===== src/rtl/door_sequencer_if.sv =====
// Signal bundle between the door sequencer and its surroundings: requests,
// limit/beam sensors in; motor control, grant and state reporting out.
interface door_sequencer_if;
  logic       Btn_Req;
  logic       Rmt_Req;
  logic       Up_Max;
  logic       Dn_Max;
  logic       Obstruct;
  logic       Clr_Fault;
  logic       Activate;
  logic       Motor_En;
  logic       Fault;
  logic [1:0] Grant;
  logic [2:0] Door_State;

  modport master (
    output Btn_Req, Rmt_Req, Up_Max, Dn_Max, Obstruct, Clr_Fault,
    input  Activate, Motor_En, Fault, Grant, Door_State
  );

  modport slave (
    input  Btn_Req, Rmt_Req, Up_Max, Dn_Max, Obstruct, Clr_Fault,
    output Activate, Motor_En, Fault, Grant, Door_State
  );
endinterface


===== src/rtl/door_sequencer.sv =====
// Door open/close sequencer: edge-detected requests, auto-close timer,
// travel watchdog and latched fault with explicit clear.
module door_sequencer #(
  parameter int AUTO_CLOSE_CYC = 1000,
  parameter int TRAVEL_MAX_CYC = 500,
  parameter int CNT_W          = 16
) (
  input logic             CLK,
  input logic             RST,
  door_sequencer_if.slave io
);

  typedef enum logic [2:0] {
    SYNC    = 3'd0,
    CLOSED  = 3'd1,
    OPENING = 3'd2,
    OPEN    = 3'd3,
    CLOSING = 3'd4,
    FAULT   = 3'd5
  } state_t;

  localparam logic [CNT_W-1:0] AC_LOAD = CNT_W'(AUTO_CLOSE_CYC - 1);
  localparam logic [CNT_W-1:0] WD_LAST = CNT_W'(TRAVEL_MAX_CYC - 1);

  state_t           state, nxt;
  logic             btn_q, rmt_q;
  logic             btn_edge, rmt_edge;
  logic [CNT_W-1:0] timer, wd;
  logic             act_q;
  logic [1:0]       grant_q, grant_nxt;
  logic             travel_entry;
  logic             open_entry;

  assign btn_edge     = io.Btn_Req & ~btn_q;
  assign rmt_edge     = io.Rmt_Req & ~rmt_q;
  assign travel_entry = (nxt == OPENING || nxt == CLOSING) && (nxt != state);
  assign open_entry   = (nxt == OPEN) && (state != OPEN);

  // State register; Activate/Grant are registered so they land on the
  // first cycle of the new travel state.
  always_ff @(posedge CLK or posedge RST) begin
    if (RST) begin
      state   <= SYNC;
      btn_q   <= 1'b0;
      rmt_q   <= 1'b0;
      act_q   <= 1'b0;
      grant_q <= 2'b00;
    end else begin
      state   <= nxt;
      btn_q   <= io.Btn_Req;
      rmt_q   <= io.Rmt_Req;
      act_q   <= travel_entry;
      grant_q <= grant_nxt;
    end
  end

  // Auto-close timer counts down to 0, watchdog counts up to all-ones; both hold.
  always_ff @(posedge CLK or posedge RST) begin
    if (RST) begin
      timer <= '0;
      wd    <= '0;
    end else begin
      if (open_entry || (state == OPEN && io.Obstruct))
        timer <= AC_LOAD;
      else if (state == OPEN && timer != '0)
        timer <= timer - 1'b1;

      if (travel_entry)
        wd <= '0;
      else if ((state == OPENING || state == CLOSING) && wd != '1)
        wd <= wd + 1'b1;
    end
  end

  always_comb begin
    nxt       = state;
    grant_nxt = 2'b00;
    unique case (state)
      SYNC: begin
        if (io.Dn_Max && !io.Up_Max)      nxt = CLOSED;
        else if (io.Up_Max && !io.Dn_Max) nxt = OPEN;
        else                              nxt = FAULT;
      end
      CLOSED: begin
        if (btn_edge || rmt_edge) begin
          nxt       = OPENING;
          grant_nxt = btn_edge ? 2'b01 : 2'b10;
        end
      end
      OPENING: begin
        if (io.Up_Max)         nxt = OPEN;
        else if (wd >= WD_LAST) nxt = FAULT;
      end
      // An obstructed doorway swallows both requests and the timeout.
      OPEN: begin
        if (!io.Obstruct && (btn_edge || rmt_edge || timer == '0)) begin
          nxt = CLOSING;
          if (btn_edge)      grant_nxt = 2'b01;
          else if (rmt_edge) grant_nxt = 2'b10;
        end
      end
      CLOSING: begin
        if (io.Obstruct)        nxt = FAULT;
        else if (io.Dn_Max)     nxt = CLOSED;
        else if (wd >= WD_LAST) nxt = FAULT;
      end
      FAULT: begin
        if (io.Clr_Fault) nxt = SYNC;
      end
      default: nxt = FAULT;
    endcase
  end

  always_comb begin
    io.Door_State = state;
    io.Motor_En   = (state == CLOSED) || (state == OPENING) ||
                    (state == OPEN)   || (state == CLOSING);
    io.Fault      = (state == FAULT);
    io.Activate   = act_q;
    io.Grant      = grant_q;
  end

endmodule

===== src/flat_wrapper.sv =====
// flat-port wrapper written by rule: the top's interface ports become plain ports
module door_sequencer_flat 
#(
  parameter int AUTO_CLOSE_CYC = 1000,
  parameter int TRAVEL_MAX_CYC = 500,
  parameter int CNT_W          = 16
)
  (CLK, RST, io_Btn_Req, io_Rmt_Req, io_Up_Max, io_Dn_Max, io_Obstruct, io_Clr_Fault, io_Activate, io_Motor_En, io_Fault, io_Grant, io_Door_State);
  door_sequencer_if io_i ();
  input logic CLK;
  input logic RST;
  input wire logic [$bits(io_i.Btn_Req)-1:0] io_Btn_Req;
  input wire logic [$bits(io_i.Rmt_Req)-1:0] io_Rmt_Req;
  input wire logic [$bits(io_i.Up_Max)-1:0] io_Up_Max;
  input wire logic [$bits(io_i.Dn_Max)-1:0] io_Dn_Max;
  input wire logic [$bits(io_i.Obstruct)-1:0] io_Obstruct;
  input wire logic [$bits(io_i.Clr_Fault)-1:0] io_Clr_Fault;
  output wire logic [$bits(io_i.Activate)-1:0] io_Activate;
  output wire logic [$bits(io_i.Motor_En)-1:0] io_Motor_En;
  output wire logic [$bits(io_i.Fault)-1:0] io_Fault;
  output wire logic [$bits(io_i.Grant)-1:0] io_Grant;
  output wire logic [$bits(io_i.Door_State)-1:0] io_Door_State;
  assign io_i.Btn_Req = io_Btn_Req;
  assign io_i.Rmt_Req = io_Rmt_Req;
  assign io_i.Up_Max = io_Up_Max;
  assign io_i.Dn_Max = io_Dn_Max;
  assign io_i.Obstruct = io_Obstruct;
  assign io_i.Clr_Fault = io_Clr_Fault;
  assign io_Activate = io_i.Activate;
  assign io_Motor_En = io_i.Motor_En;
  assign io_Fault = io_i.Fault;
  assign io_Grant = io_i.Grant;
  assign io_Door_State = io_i.Door_State;
  door_sequencer #(.AUTO_CLOSE_CYC(AUTO_CLOSE_CYC), .TRAVEL_MAX_CYC(TRAVEL_MAX_CYC), .CNT_W(CNT_W)) u_core (.CLK(CLK), .RST(RST), .io(io_i));
endmodule

===== config.mk =====
export PLATFORM = asap7
export DESIGN_NAME = door_sequencer_flat
export DESIGN_NICKNAME = d
export VERILOG_FILES = /design/src/rtl/door_sequencer_if.sv /design/src/rtl/door_sequencer.sv /design/src/flat_wrapper.sv
export SDC_FILE = /design/constraint.sdc
export NUM_CORES = 1
export LEC_CHECK = 0
export CAP_MARGIN = 20
export CELL_PAD_IN_SITES_DETAIL_PLACEMENT = 0
export CELL_PAD_IN_SITES_GLOBAL_PLACEMENT = 1
export CORE_MARGIN = 1.2
export CORE_UTILIZATION = 56
export CORNER = WC
export CTS_CLUSTER_SIZE = 12
export DETAILED_ROUTE_END_ITERATION = 8
export DONT_BUFFER_PORTS = 1
export PLACE_DENSITY_LB_ADDON = 0.1
export REMOVE_ABC_BUFFERS = 1
export SYNTH_ARGS = -nofsm -noshare
export SYNTH_HDL_FRONTEND = slang
export SYNTH_SLANG_ARGS = --single-unit

===== constraint.sdc =====
# times in ps, capacitances in fF
create_clock -name CLK -period 805 [get_ports CLK]
set_input_delay 40.25 -clock CLK [delete_from_list [all_inputs] [get_ports CLK]]
set_output_delay 40.25 -clock CLK [all_outputs]
set_load 0.5 [all_outputs]

===== asap7_excerpts/config.mk =====
# Some lines of asap7/config.mk
# A value set with ?= is a default, which the design's own settings replace.
export DONT_USE_CELLS          = *x1p*_ASAP7* *xp*_ASAP7*
export DONT_USE_CELLS          += SDF* ICG*
export MIN_ROUTING_LAYER       ?= M2
export MIN_CLK_ROUTING_LAYER   ?= M4
export MAX_ROUTING_LAYER       ?= M7

===== asap7_excerpts/tech.lef =====
# Some lines of asap7/lef/asap7_tech_1x_201209.lef
LAYER M1
  TYPE ROUTING ;
  DIRECTION VERTICAL ;
  PITCH 0.036 ;
  WIDTH 0.018 ;
END M1
LAYER M2
  TYPE ROUTING ;
  DIRECTION HORIZONTAL ;
  WIDTH 0.018 ;
  PITCH 0.045 0.036 ;
END M2
LAYER M3
  TYPE ROUTING ;
  DIRECTION VERTICAL ;
  PITCH 0.036 ;
  WIDTH 0.018 ;
END M3
LAYER M4
  TYPE ROUTING ;
  DIRECTION HORIZONTAL ;
  PITCH 0.048 ;
  WIDTH 0.024 ;
END M4
LAYER M5
  TYPE ROUTING ;
  DIRECTION VERTICAL ;
  PITCH 0.048 ;
  WIDTH 0.024 ;
END M5
LAYER M6
  TYPE ROUTING ;
  DIRECTION HORIZONTAL ;
  PITCH 0.064 ;
  WIDTH 0.032 ;
END M6
LAYER M7
  TYPE ROUTING ;
  DIRECTION VERTICAL ;
  PITCH 0.064 ;
  WIDTH 0.032 ;
  TYPE ROUTING ;
  DIRECTION VERTICAL ;
END M7
# Some lines of asap7/lef/asap7sc7p5t_28_R_1x_220121a.lef
SITE asap7sc7p5t
  CLASS CORE ;
  SIZE 0.054 BY 0.270 ;
END asap7sc7p5t

===== asap7_excerpts/setRC.tcl =====
# Some lines of asap7/setRC.tcl
# kohm/um and fF/um, for estimates until the routed wires are extracted.
set_layer_rc -layer M2 -resistance 4.62311E-02 -capacitance 1.84542E-01
set_layer_rc -layer M3 -resistance 3.63251E-02 -capacitance 1.53955E-01
set_layer_rc -layer M4 -resistance 2.03083E-02 -capacitance 1.89434E-01
set_layer_rc -layer M5 -resistance 1.93005E-02 -capacitance 1.71593E-01
set_layer_rc -layer M6 -resistance 1.18619E-02 -capacitance 1.76146E-01
set_layer_rc -layer M7 -resistance 1.25311E-02 -capacitance 1.47030E-01
set_wire_rc -signal -resistance 3.23151E-02 -capacitance 1.73323E-01
set_wire_rc -clock -resistance 5.13971E-02 -capacitance 1.44549E-01

===== asap7_excerpts/cells.lib =====
/* Parts of the Liberty data used for synthesis and timing (excerpt, values as in the source).
   Cells: for some kinds of gate, the type with the most instances after synthesis (run 1). It also
   covers part of the worst setup path after synthesis (run 1). Delay tables are given for some arcs
   of that path. Of an arc's conditions, only those that set its delay on the path are kept. Units
   and nominal conditions, the same in each file, are given once. Other cells, attributes and tables
   are omitted. */
/* asap7/lib/NLDM/asap7sc7p5t_INVBUF_RVT_SS_nldm_220122.lib.gz */
library (asap7sc7p5t_INVBUF_RVT_SS_nldm_211120) {
  delay_model : table_lookup;
  capacitive_load_unit (1,ff);
  leakage_power_unit : "1pW";
  time_unit : "1ps";
  voltage_unit : "1V";
  input_threshold_pct_fall : 50;
  input_threshold_pct_rise : 50;
  nom_temperature : 100;
  nom_voltage : 0.63;
  output_threshold_pct_fall : 50;
  output_threshold_pct_rise : 50;
  slew_lower_threshold_pct_fall : 10;
  slew_lower_threshold_pct_rise : 10;
  slew_upper_threshold_pct_fall : 90;
  slew_upper_threshold_pct_rise : 90;
  operating_conditions (PVT_0P63V_100C) {
    process : 1;
    temperature : 100;
    voltage : 0.63;
  }
  cell (INVx1_ASAP7_75t_R) {
    area : 0.04374;
    leakage_power () {
      value : 707.158;
    }
    pin (Y) {
      direction : output;
      function : "!A";
    }
    pin (A) {
      direction : input;
      capacitance : 0.578766;
      rise_capacitance : 0.578766;
      fall_capacitance : 0.578112;
    }
  }
}
/* asap7/lib/NLDM/asap7sc7p5t_OA_RVT_SS_nldm_211120.lib.gz */
library (asap7sc7p5t_OA_RVT_SS_nldm_211120) {
  lu_table_template (delay_template_7x7_x1) {
    variable_1 : input_net_transition;
    variable_2 : total_output_net_capacitance;
  }
  cell (OA211x2_ASAP7_75t_R) {
    area : 0.11664;
    pin (Y) {
      direction : output;
      function : "(A1 * B * C) + (A2 * B * C)";
      timing () {
        related_pin : "C";
        timing_sense : positive_unate;
        timing_type : combinational;
        when : "(A1 * A2 * B)";
        cell_fall (delay_template_7x7_x1) {
          index_1 ("5, 10, 20, 40, 80, 160, 320");
          index_2 ("1.44, 2.88, 5.76, 11.52, 23.04, 46.08, 92.16");
          values ( \
            "55.3076, 61.622, 71.4805, 87.7391, 116.997, 173.55, 285.534", \
            "56.8892, 63.1709, 73.0247, 89.2667, 118.586, 175.052, 287.016", \
            "60.2558, 66.5479, 76.3532, 92.6877, 122.004, 178.452, 290.452", \
            "67.6786, 73.9354, 83.786, 100.105, 129.462, 185.945, 297.911", \
            "82.7357, 88.9136, 98.7675, 115.105, 144.441, 200.895, 312.886", \
            "109.168, 115.834, 126.065, 142.508, 171.878, 228.248, 340.224", \
            "146.833, 154.321, 165.662, 183.218, 213.314, 269.73, 381.673" \
          );
        }
      }
    }
    pin (A1) {
      direction : input;
      capacitance : 0.452518;
      rise_capacitance : 0.450054;
      fall_capacitance : 0.452518;
    }
    pin (A2) {
      direction : input;
      capacitance : 0.481403;
      rise_capacitance : 0.481403;
      fall_capacitance : 0.480953;
    }
    pin (B) {
      direction : input;
      capacitance : 0.364942;
      rise_capacitance : 0.364942;
      fall_capacitance : 0.359935;
    }
    pin (C) {
      direction : input;
      capacitance : 0.375156;
      rise_capacitance : 0.375156;
      fall_capacitance : 0.368269;
    }
  }
  cell (OA21x2_ASAP7_75t_R) {
    area : 0.10206;
    leakage_power () {
      value : 2495.68;
    }
    pin (Y) {
      direction : output;
      function : "(A1 * B) + (A2 * B)";
    }
    pin (A1) {
      direction : input;
      capacitance : 0.513005;
      rise_capacitance : 0.508331;
      fall_capacitance : 0.513005;
    }
    pin (A2) {
      direction : input;
      capacitance : 0.542924;
      rise_capacitance : 0.542924;
      fall_capacitance : 0.542145;
    }
    pin (B) {
      direction : input;
      capacitance : 0.531608;
      rise_capacitance : 0.531608;
      fall_capacitance : 0.525547;
    }
  }
}
/* asap7/lib/NLDM/asap7sc7p5t_SEQ_RVT_SS_nldm_220123.lib */
library (asap7sc7p5t_SEQ_RVT_SS_nldm_220123) {
  cell (DFFASRHQNx1_ASAP7_75t_R) {
    area : 0.37908;
    leakage_power () {
      value : 4004.39;
    }
    pin (QN) {
      direction : output;
      function : "IQN";
    }
    pin (CLK) {
      direction : input;
      capacitance : 0.433982;
      rise_capacitance : 0.433982;
      fall_capacitance : 0.433396;
    }
    pin (D) {
      direction : input;
      capacitance : 0.527811;
      rise_capacitance : 0.527811;
      fall_capacitance : 0.521693;
    }
    pin (RESETN) {
      direction : input;
      capacitance : 0.704025;
      rise_capacitance : 0.704025;
      fall_capacitance : 0.701066;
    }
    pin (SETN) {
      direction : input;
      capacitance : 1.02641;
      rise_capacitance : 1.02641;
      fall_capacitance : 1.0259;
    }
    ff (IQN,IQNN) {
      clear : "!SETN";
      clocked_on : "CLK";
      next_state : "!D";
      preset : "!RESETN";
    }
  }
}
/* asap7/lib/NLDM/asap7sc7p5t_SIMPLE_RVT_SS_nldm_211120.lib.gz */
library (asap7sc7p5t_SIMPLE_RVT_SS_nldm_211120) {
  lu_table_template (delay_template_7x7_x1) {
    variable_1 : input_net_transition;
    variable_2 : total_output_net_capacitance;
  }
  cell (NAND2x1_ASAP7_75t_R) {
    area : 0.08748;
    leakage_power () {
      value : 1019.9;
    }
    pin (Y) {
      direction : output;
      function : "(!A) + (!B)";
    }
    pin (A) {
      direction : input;
      capacitance : 0.924899;
      rise_capacitance : 0.924899;
      fall_capacitance : 0.89242;
    }
    pin (B) {
      direction : input;
      capacitance : 0.924444;
      rise_capacitance : 0.924352;
      fall_capacitance : 0.924444;
    }
  }
  cell (OR5x1_ASAP7_75t_R) {
    area : 0.11664;
    pin (Y) {
      direction : output;
      function : "(A) + (B) + (C) + (D) + (E)";
      timing () {
        related_pin : "A";
        timing_sense : positive_unate;
        timing_type : combinational;
        cell_fall (delay_template_7x7_x1) {
          index_1 ("5, 10, 20, 40, 80, 160, 320");
          index_2 ("0.72, 1.44, 2.88, 5.76, 11.52, 23.04, 46.08");
          values ( \
            "58.7208, 65.8109, 76.9794, 95.0043, 125.947, 183.027, 294.773", \
            "59.2486, 66.3251, 77.5242, 95.5516, 126.516, 183.615, 295.321", \
            "60.8099, 67.8923, 79.1047, 97.1537, 128.106, 185.149, 296.907", \
            "65.0015, 72.0665, 83.26, 101.309, 132.225, 189.348, 301.075", \
            "74.7448, 81.8318, 93.0257, 111.14, 142.068, 199.19, 310.93", \
            "88.8485, 96.0109, 107.477, 126.172, 157.662, 215.102, 326.832", \
            "109.702, 117.141, 128.419, 147.535, 179.461, 237.746, 350.105" \
          );
        }
      }
    }
    pin (A) {
      direction : input;
      capacitance : 0.483058;
      rise_capacitance : 0.483058;
      fall_capacitance : 0.480976;
    }
    pin (B) {
      direction : input;
      capacitance : 0.434739;
      rise_capacitance : 0.428503;
      fall_capacitance : 0.434739;
    }
    pin (C) {
      direction : input;
      capacitance : 0.433194;
      rise_capacitance : 0.425076;
      fall_capacitance : 0.433194;
    }
    pin (D) {
      direction : input;
      capacitance : 0.434474;
      rise_capacitance : 0.424912;
      fall_capacitance : 0.434474;
    }
    pin (E) {
      direction : input;
      capacitance : 0.47167;
      rise_capacitance : 0.461119;
      fall_capacitance : 0.47167;
    }
  }
}

### Cells and area after synthesis (run 1), for the excerpt's cell types

Instances and area
* DFFASRHQNx1: count 40, area of all instances 15.163 um2
* OA21x2: count 20, area of all instances 2.041 um2
* NAND2x1: count 18, area of all instances 1.575 um2
* INVx1: count 17, area of all instances 0.744 um2
* OA211x2: count 7, area of all instances 0.816 um2
* OR5x1: count 3, area of all instances 0.350 um2
* other types (25): count 119, area of all instances 13.749 um2
* all cells: count 224, area of all instances 34.438 um2

### Slew, load and delay along the worst setup path after synthesis (run 1)

Ideal clock, no wire load.

* path kind: flip-flop to flip-flop
* clock arrival at the launching flip-flop: 0.0 ps

Arcs
* DFFASRHQNx1: timing arc CLK -> QN, edge in and out rise -> fall, input transition 0.0 ps, fanout 6, load capacitance 4.55 fF, cell delay 114.0 ps
* OR5x1: timing arc A -> Y, edge in and out fall -> fall, input transition 75.7 ps, fanout 2, load capacitance 1.01 fF, cell delay 76.6 ps
* OR5x1: timing arc D -> Y, edge in and out fall -> fall, input transition 30.1 ps, fanout 2, load capacitance 3.03 fF, cell delay 93.5 ps
* NAND3x2: timing arc C -> Y, edge in and out fall -> rise, input transition 50.6 ps, fanout 7, load capacitance 5.33 fF, cell delay 50.5 ps
* NOR3x1: timing arc C -> Y, edge in and out rise -> fall, input transition 63.0 ps, fanout 3, load capacitance 2.24 fF, cell delay 44.6 ps
* AO21x1: timing arc A2 -> Y, edge in and out fall -> fall, input transition 46.4 ps, fanout 1, load capacitance 0.37 fF, cell delay 37.5 ps
* OA211x2: timing arc C -> Y, edge in and out fall -> fall, input transition 12.7 ps, fanout 1, load capacitance 1.12 fF, cell delay 56.4 ps
* BUFx6f: timing arc A -> Y, edge in and out fall -> fall, input transition 22.9 ps, fanout 1, load capacitance 0.52 fF, cell delay 27.0 ps

* data arrival time: 500.1 ps
* required time: 794.4 ps
* setup slack: 294.4 ps

==> impl_metrics.yaml, run 1 <==
sta:
  worst-slew-pin-transition_ps: 202
  report.final.setup_viol: 0
  post-route-period-util_pct: 71.1
  maxSlewViolCount: 0
  setup_tns_ps: 0
  grt_setup_unrepaired: "no"
  clock-skew-final_ps: 8.54
  max_clock_freq_ghz: 1.75
  period_minus_slack_ps: 573
  finalHoldWorstSlack_ps: 3.73
  timing.final.hold_violations: 0
  timing.max_slew.rel_slack_pct: 36.9
worst_setup_path:
  startpoint_of_the_worst_register_to_register_path: "u_core.io.Door_State[1]"
  cp_slowest_cell: "DFFASRHQNx1_ASAP7_75t_R"
  reg2reg_to: "u_core.wd[3]"
  crit_path_cell_trace: "INVx1, OA211x2, AO32x1, INVx1, AND4x1, OA211x2"
  worstPathRequired_ps: 857
  crit_type: "flop to flop"
  timing.critical_path.to_type: "flop"
  arrival_ps: 625
  rr_worst_depth: 6
  crit_fanout: 17
  reg2reg_setup_slack_ps: 232
  critical_path.max_stage_delay_ps: 149
  start_kind: "flop"
pwr:
  sw_frac_of_total_pct: 43.3
  power.density_mw_per_mm2: 3580
  clock_power_share_pct: 17.5
  comb_power_share_pct: 46.2
  leakage_nw: 378
  psw_mw: 0.0596
  peakVddDrop_mv: 1.20
  internal_cell_power_mw: 0.0777
  power_share_of_the_sequential_group_pct: 36.3
route:
  route.detailed.wl_per_inst_um: 1.58
  detail-route-antenna-nets: 0
  drc: 0
  firstDrtPassIters: 4
  detail_route.wirelength_um: 519
  via_count: 2148
  detail_routed_via_count_per_cell: 6.55
  detailedRoute.firstIterationViolations: 47
cts:
  worst_setup_hold_path_clk_slew_ps: 55
  numCtsBuffers: 5
  clock_tree_from_tritoncts: "built"
  clk_root_buffer_cell: "BUFx2_ASAP7_75t_R"
  insertion_delay_ps: 80
  max_h_tree_level: 2
  tritoncts_sink_count: 40
  clock_path_buffers: 2
floorplan:
  fp-row-count: 28
  design.core.area_um2: 58.8
  die-area_um2: 105
  die_h_um: 10.2
  dieWidth_um: 10.2
  io_pins: 16
  initial_utilization_pct: 58.6
logic_synthesis:
  synthesized_area_fraction_occupied_by_and_or_nand_nor_cells_pct: 23.5
  yosys-top-cells-count: "40 x DFFASRHQNx1_ASAP7_75t_R, 20 x OA21x2_ASAP7_75t_R, 18 x NAND2x1_ASAP7_75t_R, 17 x INVx1_ASAP7_75t_R"
  yosysMostFrequentCell: "DFFASRHQNx1_ASAP7_75t_R"
  syn_area_per_cell_um2: 0.154
  asyncSetResetFlopFracSynth_pct: 100
  netlist_area_um2: 34.4
  synth_largest_type_area_fraction_pct: 44.0
  netlist_top_cells_area: "DFFASRHQNx1_ASAP7_75t_R 44%, XNOR2x2_ASAP7_75t_R 6.1%, XOR2x2_ASAP7_75t_R 6.1%"
  ys_ff_latch: 40
  seq_area_frac_synth_pct: 44.0
  synth-compound-area-share_pct: 15.7
  post_synth_inst_count: 224
  synth_top_flop_cell: "DFFASRHQNx1_ASAP7_75t_R"
  synth_xor_xnor_area_share_pct: 12.1
  synth_comb_area_leader: "simple AND/OR/NAND/NOR gates"
  yosys.area_share.adder_pct: 0
  yosysWarningCount: 1
  synth_largest_area_cell: "DFFASRHQNx1_ASAP7_75t_R"
  synthDistinctLibCells: 31
cells_and_area:
  antennaDiodeCount: 0
  multi_input_logic_area_um2: 17.7
  finish.instance_area_um2: 38.5
  fillers: 332
  final_cells: 328
  fin_nets: 279
  seq_area_um2: 15.2
  layout-area-overhead-vs-synth_pct: 11.7
  post_route_cells_drive_above_1_share_pct: 32.4
hold_path:
  hold_path.class: "input port to flop"
  hold_start: "io_Btn_Req"
  holdPathEnd: "u_core.io.Door_State[2]"
  min_path_cells: 4
global_route:
  first_global_vias: 1895
  globalRouteTotalUtil_pct: 6.44
  grt_pass1_wl_um: 866
  grt_overflow_total: 0
  maximum_number_of_pins_on_one_net_before_global_route_repair: 23
place:
  hpwlAfterDp_um: 371
  post_dp_cell_area_um2: 37.1
  buffer_ports.inserted: 0
  finalWeightedCongestion: 0.555
  dpl_cells: 310
flow_run:
  cap_violations: 0
status:
  outcome: "completed"
[flip-flops by register name (all words and copies together), names as in the netlist]
| signal | count |
|---|---|
| u_core.timer | 16 |
| u_core.wd | 16 |
| u_core.io.Door_State | 3 |
| u_core.io.Grant | 2 |
| u_core.btn_q | 1 |
| u_core.io.Activate | 1 |
| u_core.rmt_q | 1 |
[layout make-up]
class                   count  share of cell area [%]
clock buffers               8                    1.78
inverters                  17                    1.97
multi-input cells         156                    46.0
flip-flops and latches     40                    39.4
well taps                  56                    4.24
tie cells                  40                    4.55
repair buffers             11                    2.08
[power groups by stage]
stage	sequential [mW]	combinational (mW)	clock, mW
final	0.0499	0.0636	0.0241
after global routing	0.0507	0.0677	0.0260
after CTS	0.0498	0.0641	0.0246
after detailed placement	0.0510	0.0632	0
after global placement	0.0508	0.0630	0
after floorplan	0.0496	0.0558	0
[repair_timing]
action                    in CTS  in global routing
resized for setup              0                  0
setup buffers                  0                  0
hold endpoints to repair      23                  1
hold buffers                   9                  1
[cell usage in the layout, fill, tap and decap left out, types with 12 or more instances in the layout]
master / instances
TIEHIx1_ASAP7_75t_R: 40
XOR2x2_ASAP7_75t_R: 13
NAND2x1_ASAP7_75t_R: 18
OA21x2_ASAP7_75t_R: 20
XNOR2x2_ASAP7_75t_R: 13
AND4x1_ASAP7_75t_R: 12
BUFx2_ASAP7_75t_R: 18
DFFASRHQNx1_ASAP7_75t_R: 40
INVx1_ASAP7_75t_R: 16
AND3x1_ASAP7_75t_R: 12
[worst max path at each step]
stage,cells past startpoint,to,start
after floorplan,6,u_core.wd[10],u_core.io.Door_State[1]
after global placement,6,u_core.wd[3],u_core.io.Door_State[1]
after detailed placement,6,u_core.wd[3],u_core.io.Door_State[1]
after CTS,6,u_core.wd[3],u_core.io.Door_State[1]
after global routing,6,u_core.wd[3],u_core.io.Door_State[1]
final,6,u_core.wd[3],u_core.io.Door_State[1]
[critical path, delay by kind of cell, from the launching register on]
family / cells / cell delay [ps]
and+or+nand+nor: 1 / 119
AOI/OAI and AO/OA: 3 / 195
buffers and inverters: 2 / 81
DFF: 1 / 149
[per-layer routing]
metal	share of wire [%]	wire length [µm]	up-vias	global-route usage [%]
M6	0	0	0	0
M7	0	0	-	0
M2	41	214	1210	15.4
M1	-	-	831	-
M3	48	247	97	12.3
M4	8.7	45	10	1.95
M5	2.3	12	0	1.86
[metrics by stage]
stage                     util (%)  setup WS [ps]  total power, mW
after floorplan                  -            297            0.105
after global placement        63.0            245            0.114
after detailed placement      63.0            239            0.114
after CTS                     65.3            232            0.138
after global routing          65.5            207            0.144
final                         65.5            232            0.138
[logic make-up after synthesis]
group,after synthesis
xor gates and xnor gates,26
buffers and inverters,27
and+or+nand+nor,84
AOI/OAI and AO/OA,46
other,1
DFF,40
No activity file was read; power rests on OpenSTA's default activity.
==> inputs of run 2 (changes only) <==
CORE_UTILIZATION = 47   (was 56)
clock period = 515 ps   (was 805 ps; I/O delays follow)
==> impl_metrics.yaml, run 2 (synthesis gave the netlist of run 1 again) <==
cts:
  cts.repair.resized: 0
  clock_path_buffers: 2
  max_h_tree_level: 2
  insertion_delay_ps: 80
  worst_setup_hold_path_clk_slew_ps: 53
  clock_tree_from_tritoncts: "built"
  tritoncts_sink_count: 40
  numCtsBuffers: 5
  clk_root_buffer_cell: "BUFx2_ASAP7_75t_R"
route:
  firstDrtPassIters: 3
  detail-route-antenna-nets: 0
  detailedRoute.firstIterationViolations: 56
  drc: 0
  via_count: 2274
  route.detailed.wl_per_inst_um: 1.59
  detail_routed_via_count_per_cell: 6.35
  detail_route.wirelength_um: 570
sta:
  max_clock_freq_ghz: 2.04
  report.final.setup_viol: 0
  clock-skew-final_ps: 9.50
  timing.final.hold_violations: 0
  timing.max_slew.rel_slack_pct: 38.0
  worst-slew-pin-transition_ps: 199
  setup_tns_ps: 0
  grt_setup_unrepaired: "no"
  post-route-period-util_pct: 95.3
  period_minus_slack_ps: 491
  maxSlewViolCount: 0
global_route:
  grt_overflow_total: 0
  globalRouteTotalUtil_pct: 5.98
  first_global_vias: 2043
  maximum_number_of_pins_on_one_net_before_global_route_repair: 30
  grt_pass1_wl_um: 958
floorplan:
  design.core.area_um2: 71.0
  fp-row-count: 31
  die-area_um2: 120
  io_pins: 16
  initial_utilization_pct: 48.5
  dieWidth_um: 11.0
  die_h_um: 11.0
worst_setup_path:
  cp_slowest_cell: "DFFASRHQNx1_ASAP7_75t_R"
  crit_fanout: 7
  path_delay_family: "simple AND/OR/NAND/NOR gates"
  critical_path.max_stage_delay_ps: 111
  crit_type: "flop to flop"
  crit_path_cell_trace: "OR5x1, OR5x1, NAND3x2, NOR3x1, XNOR2x2, OA21x2"
  worst-path-buf-inv: 0
  arrival_ps: 546
  start_kind: "flop"
  worstPathRequired_ps: 570
  timing.critical_path.to_type: "flop"
  most_frequent_cell_on_the_critical_path: "OR5x1_ASAP7_75t_R"
place:
  finalWeightedCongestion: 0.544
  buffer_ports.inserted: 0
  hpwlAfterDp_um: 402
  post_dp_cell_area_um2: 38.7
cells_and_area:
  most_used_cells_in_the_layout_excluding_fill_and_tap_cells: "40 x BUFx2_ASAP7_75t_R, 40 x DFFASRHQNx1_ASAP7_75t_R, 40 x TIEHIx1_ASAP7_75t_R"
  finish.instance_area_um2: 40.4
  layout-area-overhead-vs-synth_pct: 17.4
  post_route_cells_drive_above_1_share_pct: 37.8
  antennaDiodeCount: 0
  fin_nets: 303
pwr:
  peakVddDrop_mv: 1.97
  power.density_mw_per_mm2: 5620
  leakage_nw: 409
status:
  outcome: "completed"
flow_run:
  cap_violations: 0
hold_path:
  hold_path.class: "input port to asynchronous set/reset pin"
==> run 2: changes by cell type in the layout (fill, tap and decap cells not counted) <==
cell and delta:
BUFx3_ASAP7_75t_R +2, BUFx2_ASAP7_75t_R +22
==> run 2: power by group <==
part	leakage [nW]	switching [mW]	internal [mW]
combinational	313	0.0677	0.0521
sequential	86.1	0.00680	0.0622
clock	9.90	0.0221	0.0158
==> run 2: path summary, 6_finish.rpt <==
path / start / to / slack [ps] / cells past startpoint
worst max-delay path: u_core.wd[6] / u_core.wd[9] / 24 / 6
worst min-delay path: RST / u_core.io.Grant[1] / 7 / 4
worst max register to register: u_core.wd[6] / u_core.wd[9] / 24 / 6
worst min register to register: u_core.timer[15] / u_core.timer[15] / 83 / 1
max in group asynchronous: RST / u_core.timer[0] / 422 / 4
min in group CLK: io_Up_Max / u_core.io.Door_State[2] / 12 / 5
==> run 2: final cells by class <==
type	instances	area (µm²)
clock buffer	8	0.685
fill	377	30.5
inverter	17	0.758
multi-input combinational	156	17.7
sequential	40	15.2
tap	62	1.81
tie	40	1.75
timing repair buffer	35	2.58
==> run 2: through the flow <==
stage               util [%]  power [mW]  instances  setup WS (ps)  hold WS [ps]
global route            57.0       0.238        358           1.82          1.77
detailed placement      54.5       0.190        335           21.1          7.10
CTS                     56.9       0.229        357           11.7          3.78
floorplan                  -       0.164        253           6.64          6.89
finish                  57.0       0.227        358           24.1          7.04
global placement        54.5       0.190        335           27.3          7.12
==> run 2: what timing repair did <==
item / in CTS / in global routing
setup buffers: 0 / 1
endpoints found under the hold margin: 36 / 0
hold buffers: 14 / 0
setup endpoints to repair: 0 / 1
==> run 2: routing by layer <==
| metal | global-route usage (%) | wire length (µm) | vias up |
|---|---|---|---|
| M1 | - | - | 879 |
| M2 | 14.8 | 244 | 1292 |
| M3 | 11.1 | 278 | 93 |
| M4 | 1.62 | 35 | 10 |
| M5 | 1.75 | 12 | 0 |
| M6 | 0 | 0 | 0 |
| M7 | 0 | 0 | - |
==> run 2: worst reg2reg max path, delay by kind of cell (launching register included) <==
kind	cells	stage delay, ps
XOR/XNOR	1	51
flip-flops	1	111
AND/OR/NAND/NOR	4	275
AO/OA/AOI/OAI	1	31
==> inputs of run 3 (changes only) <==
ABC_AREA = 1   (was not set)
==> impl_metrics.yaml, run 3 <==
status:
  outcome: "completed"
hold_path:
  hold_path.class: "input port to flop"
  min_path_cells: 5
  holdPathEnd: "u_core.io.Door_State[2]"
  hold_start: "io_Up_Max"
worst_setup_path:
  timing.critical_path.to_type: "flop"
  reg2reg_setup_slack_ps: 36
  cp_slowest_cell: "DFFASRHQNx1_ASAP7_75t_R"
  crit_path_cell_trace: "BUFx2, NAND2x2, NOR2x2, NOR2x2, AOI21x1, NAND2x1, XNOR2x2, AOI21x1"
  arrival_ps: 530
  crit_fanout: 9
  crit_type: "flop to flop"
  critical_path.max_stage_delay_ps: 95
  start_kind: "flop"
  worstPathRequired_ps: 566
  reg2reg_to: "u_core.wd[7]"
  rr_worst_depth: 8
  startpoint_of_the_worst_register_to_register_path: "u_core.io.Door_State[2]"
sta:
  maxSlewViolCount: 0
  timing.max_slew.rel_slack_pct: 35.2
  post-route-period-util_pct: 93.0
  timing.final.hold_violations: 0
  worst-slew-pin-transition_ps: 207
  report.final.setup_viol: 0
  clock-skew-final_ps: 12.1
  max_clock_freq_ghz: 2.09
  setup_tns_ps: 0
  grt_setup_unrepaired: "no"
  period_minus_slack_ps: 479
pwr:
  clock_power_share_pct: 9.4
  leakage_nw: 457
  peakVddDrop_mv: 2.81
  psw_mw: 0.181
  totalPowerFinal_mw: 0.371
  comb_power_share_pct: 63.9
  sw_frac_of_total_pct: 48.7
  power_share_of_the_sequential_group_pct: 26.7
  power.density_mw_per_mm2: 7820
  internal_cell_power_mw: 0.190
cts:
  tritoncts_sink_count: 40
  worst_setup_hold_path_clk_slew_ps: 59
  numCtsBuffers: 5
  clock_tree_from_tritoncts: "built"
  insertion_delay_ps: 84
  max_h_tree_level: 2
  clock_path_buffers: 2
  clk_root_buffer_cell: "BUFx2_ASAP7_75t_R"
floorplan:
  io_pins: 16
  die-area_um2: 138
  initial_utilization_pct: 48.4
  dieWidth_um: 11.8
  design.core.area_um2: 85.3
  fp-row-count: 34
  die_h_um: 11.8
logic_synthesis:
  yosysMostFrequentCell: "DFFASRHQNx1_ASAP7_75t_R"
  seq_area_frac_synth_pct: 36.8
  synthDistinctLibCells: 34
  netlist_area_um2: 41.2
  synth_largest_type_area_fraction_pct: 36.8
  asyncSetResetFlopFracSynth_pct: 100
  ys_ff_latch: 40
  yosys-top-cells-count: "40 x DFFASRHQNx1_ASAP7_75t_R, 33 x AOI21x1_ASAP7_75t_R, 32 x INVx1_ASAP7_75t_R, 32 x NAND2x1_ASAP7_75t_R, 23 x NOR2x1_ASAP7_75t_R"
  yosysWarningCount: 1
  syn_area_per_cell_um2: 0.147
  synth_largest_area_cell: "DFFASRHQNx1_ASAP7_75t_R"
  netlist_top_cells_area: "DFFASRHQNx1_ASAP7_75t_R 37%, AOI21x1_ASAP7_75t_R 9.3%, NAND2x1_ASAP7_75t_R 6.8%"
  synth_top_flop_cell: "DFFASRHQNx1_ASAP7_75t_R"
  post_synth_inst_count: 280
route:
  detail-route-antenna-nets: 0
  detail_route.wirelength_um: 664
  via_count: 2561
  detail_routed_via_count_per_cell: 5.94
  firstDrtPassIters: 2
  detailedRoute.firstIterationViolations: 63
  route.detailed.wl_per_inst_um: 1.54
  drc: 0
global_route:
  first_global_vias: 2318
  maximum_number_of_pins_on_one_net_before_global_route_repair: 31
  grt_overflow_total: 0
  globalRouteTotalUtil_pct: 6.21
  grt_pass1_wl_um: 1120
place:
  dpl_cells: 393
  finalWeightedCongestion: 0.536
  buffer_ports.inserted: 0
  hpwlAfterDp_um: 486
cells_and_area:
  antennaDiodeCount: 0
  fin_nets: 370
  mostFrequentLayoutCell: "BUFx2_ASAP7_75t_R"
  post_route_cells_drive_above_1_share_pct: 30.6
  final_cells: 431
  layout-area-overhead-vs-synth_pct: 15.0
  most_used_cells_in_the_layout_excluding_fill_and_tap_cells: "45 x BUFx2_ASAP7_75t_R, 40 x DFFASRHQNx1_ASAP7_75t_R, 40 x TIEHIx1_ASAP7_75t_R"
  fillers: 466
flow_run:
  cap_violations: 0
[run 3: cell types whose count changed after synthesis, moves of 9 or more]
| cell | delta |
|---|---|
| NOR2x1_ASAP7_75t_R | +13 |
| AND4x1_ASAP7_75t_R | -12 |
| AOI21x1_ASAP7_75t_R | +31 |
| NAND2x1_ASAP7_75t_R | +14 |
| NAND3x1_ASAP7_75t_R | +9 |
| INVx1_ASAP7_75t_R | +15 |
| OA21x2_ASAP7_75t_R | -15 |
| OAI21x1_ASAP7_75t_R | +9 |
[run 3: kinds of logic after synthesis]
kind of cell / Yosys count / synth area share (%)
AO/OA/AOI/OAI: 65 / 17.7
flip-flops: 40 / 36.8
XOR/XNOR: 14 / 5.44
other: 1 / 0.106
buffers and inverters: 47 / 9.01
AND/OR/NAND/NOR: 113 / 31.0
[run 3: repair_timing]
item / CTS / global route
gates resized for setup: 0 / 1
setup endpoints to repair: 0 / 3
setup buffers: 0 / 13
hold buffers: 17 / 0
hold endpoints to repair: 38 / 0
[run 3: worst max-delay path by stage]
stage / startpoint / to / slack [ps] / cells after the start
6_report: u_core.io.Door_State[2] / u_core.wd[7] / 36 / 8
5_1_grt: u_core.io.Door_State[2] / u_core.wd[7] / 15 / 8
4_1_cts: u_core.io.Door_State[0] / u_core.io.Activate / 10 / 7
3_5_place_dp: u_core.timer[1] / u_core.timer[9] / 25 / 9
3_3_place_gp: u_core.timer[1] / u_core.timer[9] / 27 / 9
2_1_floorplan: u_core.io.Door_State[2] / u_core.io.Activate / 16 / 7
[run 3: cell type report]
| type | count | area [µm²] | share of cell area [%] |
|---|---|---|---|
| multi-input combinational | 192 | 22.4 | 47.2 |
| sequential | 40 | 15.2 | 32.0 |
| timing repair buffer | 45 | 3.59 | 7.56 |
| tap | 68 | 1.98 | 4.18 |
| inverter | 38 | 1.97 | 4.15 |
| tie | 40 | 1.75 | 3.69 |
| clock buffer | 5 | 0.365 | 0.769 |
| clock inverter | 3 | 0.219 | 0.461 |
[run 3: power by group through the flow]
stage	logic, mW	clock network, mW	registers, mW
3_5_place_dp	0.201	0	0.106
5_1_grt	0.251	0.0383	0.100
6_report	0.237	0.0348	0.0990
2_1_floorplan	0.161	0	0.113
3_3_place_gp	0.200	0	0.105
4_1_cts	0.205	0.0359	0.104
[run 3: metal layers]
metal | track usage, % | routed length (µm)
M2 | 15.4 | 291
M3 | 11.8 | 319
M4 | 1.80 | 43
M7 | 0 | 0
M5 | 1.32 | 10
M6 | 0 | 0
[run 3: critical path: cells and delay by family, from the launching register on]
kind / cells / cell delay, ps
XOR/XNOR: 1 / 64
AND/OR/NAND/NOR: 4 / 159
flip-flops: 1 / 95
buffers and inverters: 1 / 66
AO/OA/AOI/OAI: 2 / 61
[run 3: metrics by stage]
step	util (%)	hold WS (ps)	area [µm²]	setup WS (ps)
2_1_floorplan	-	6.89	41.2	16.0
3_3_place_gp	52.0	7.03	44.4	27.2
3_5_place_dp	52.0	7.08	44.4	24.9
4_1_cts	54.2	0.0821	46.2	9.76
5_1_grt	55.6	0.570	47.4	14.9
6_report	55.6	3.09	47.4	35.8
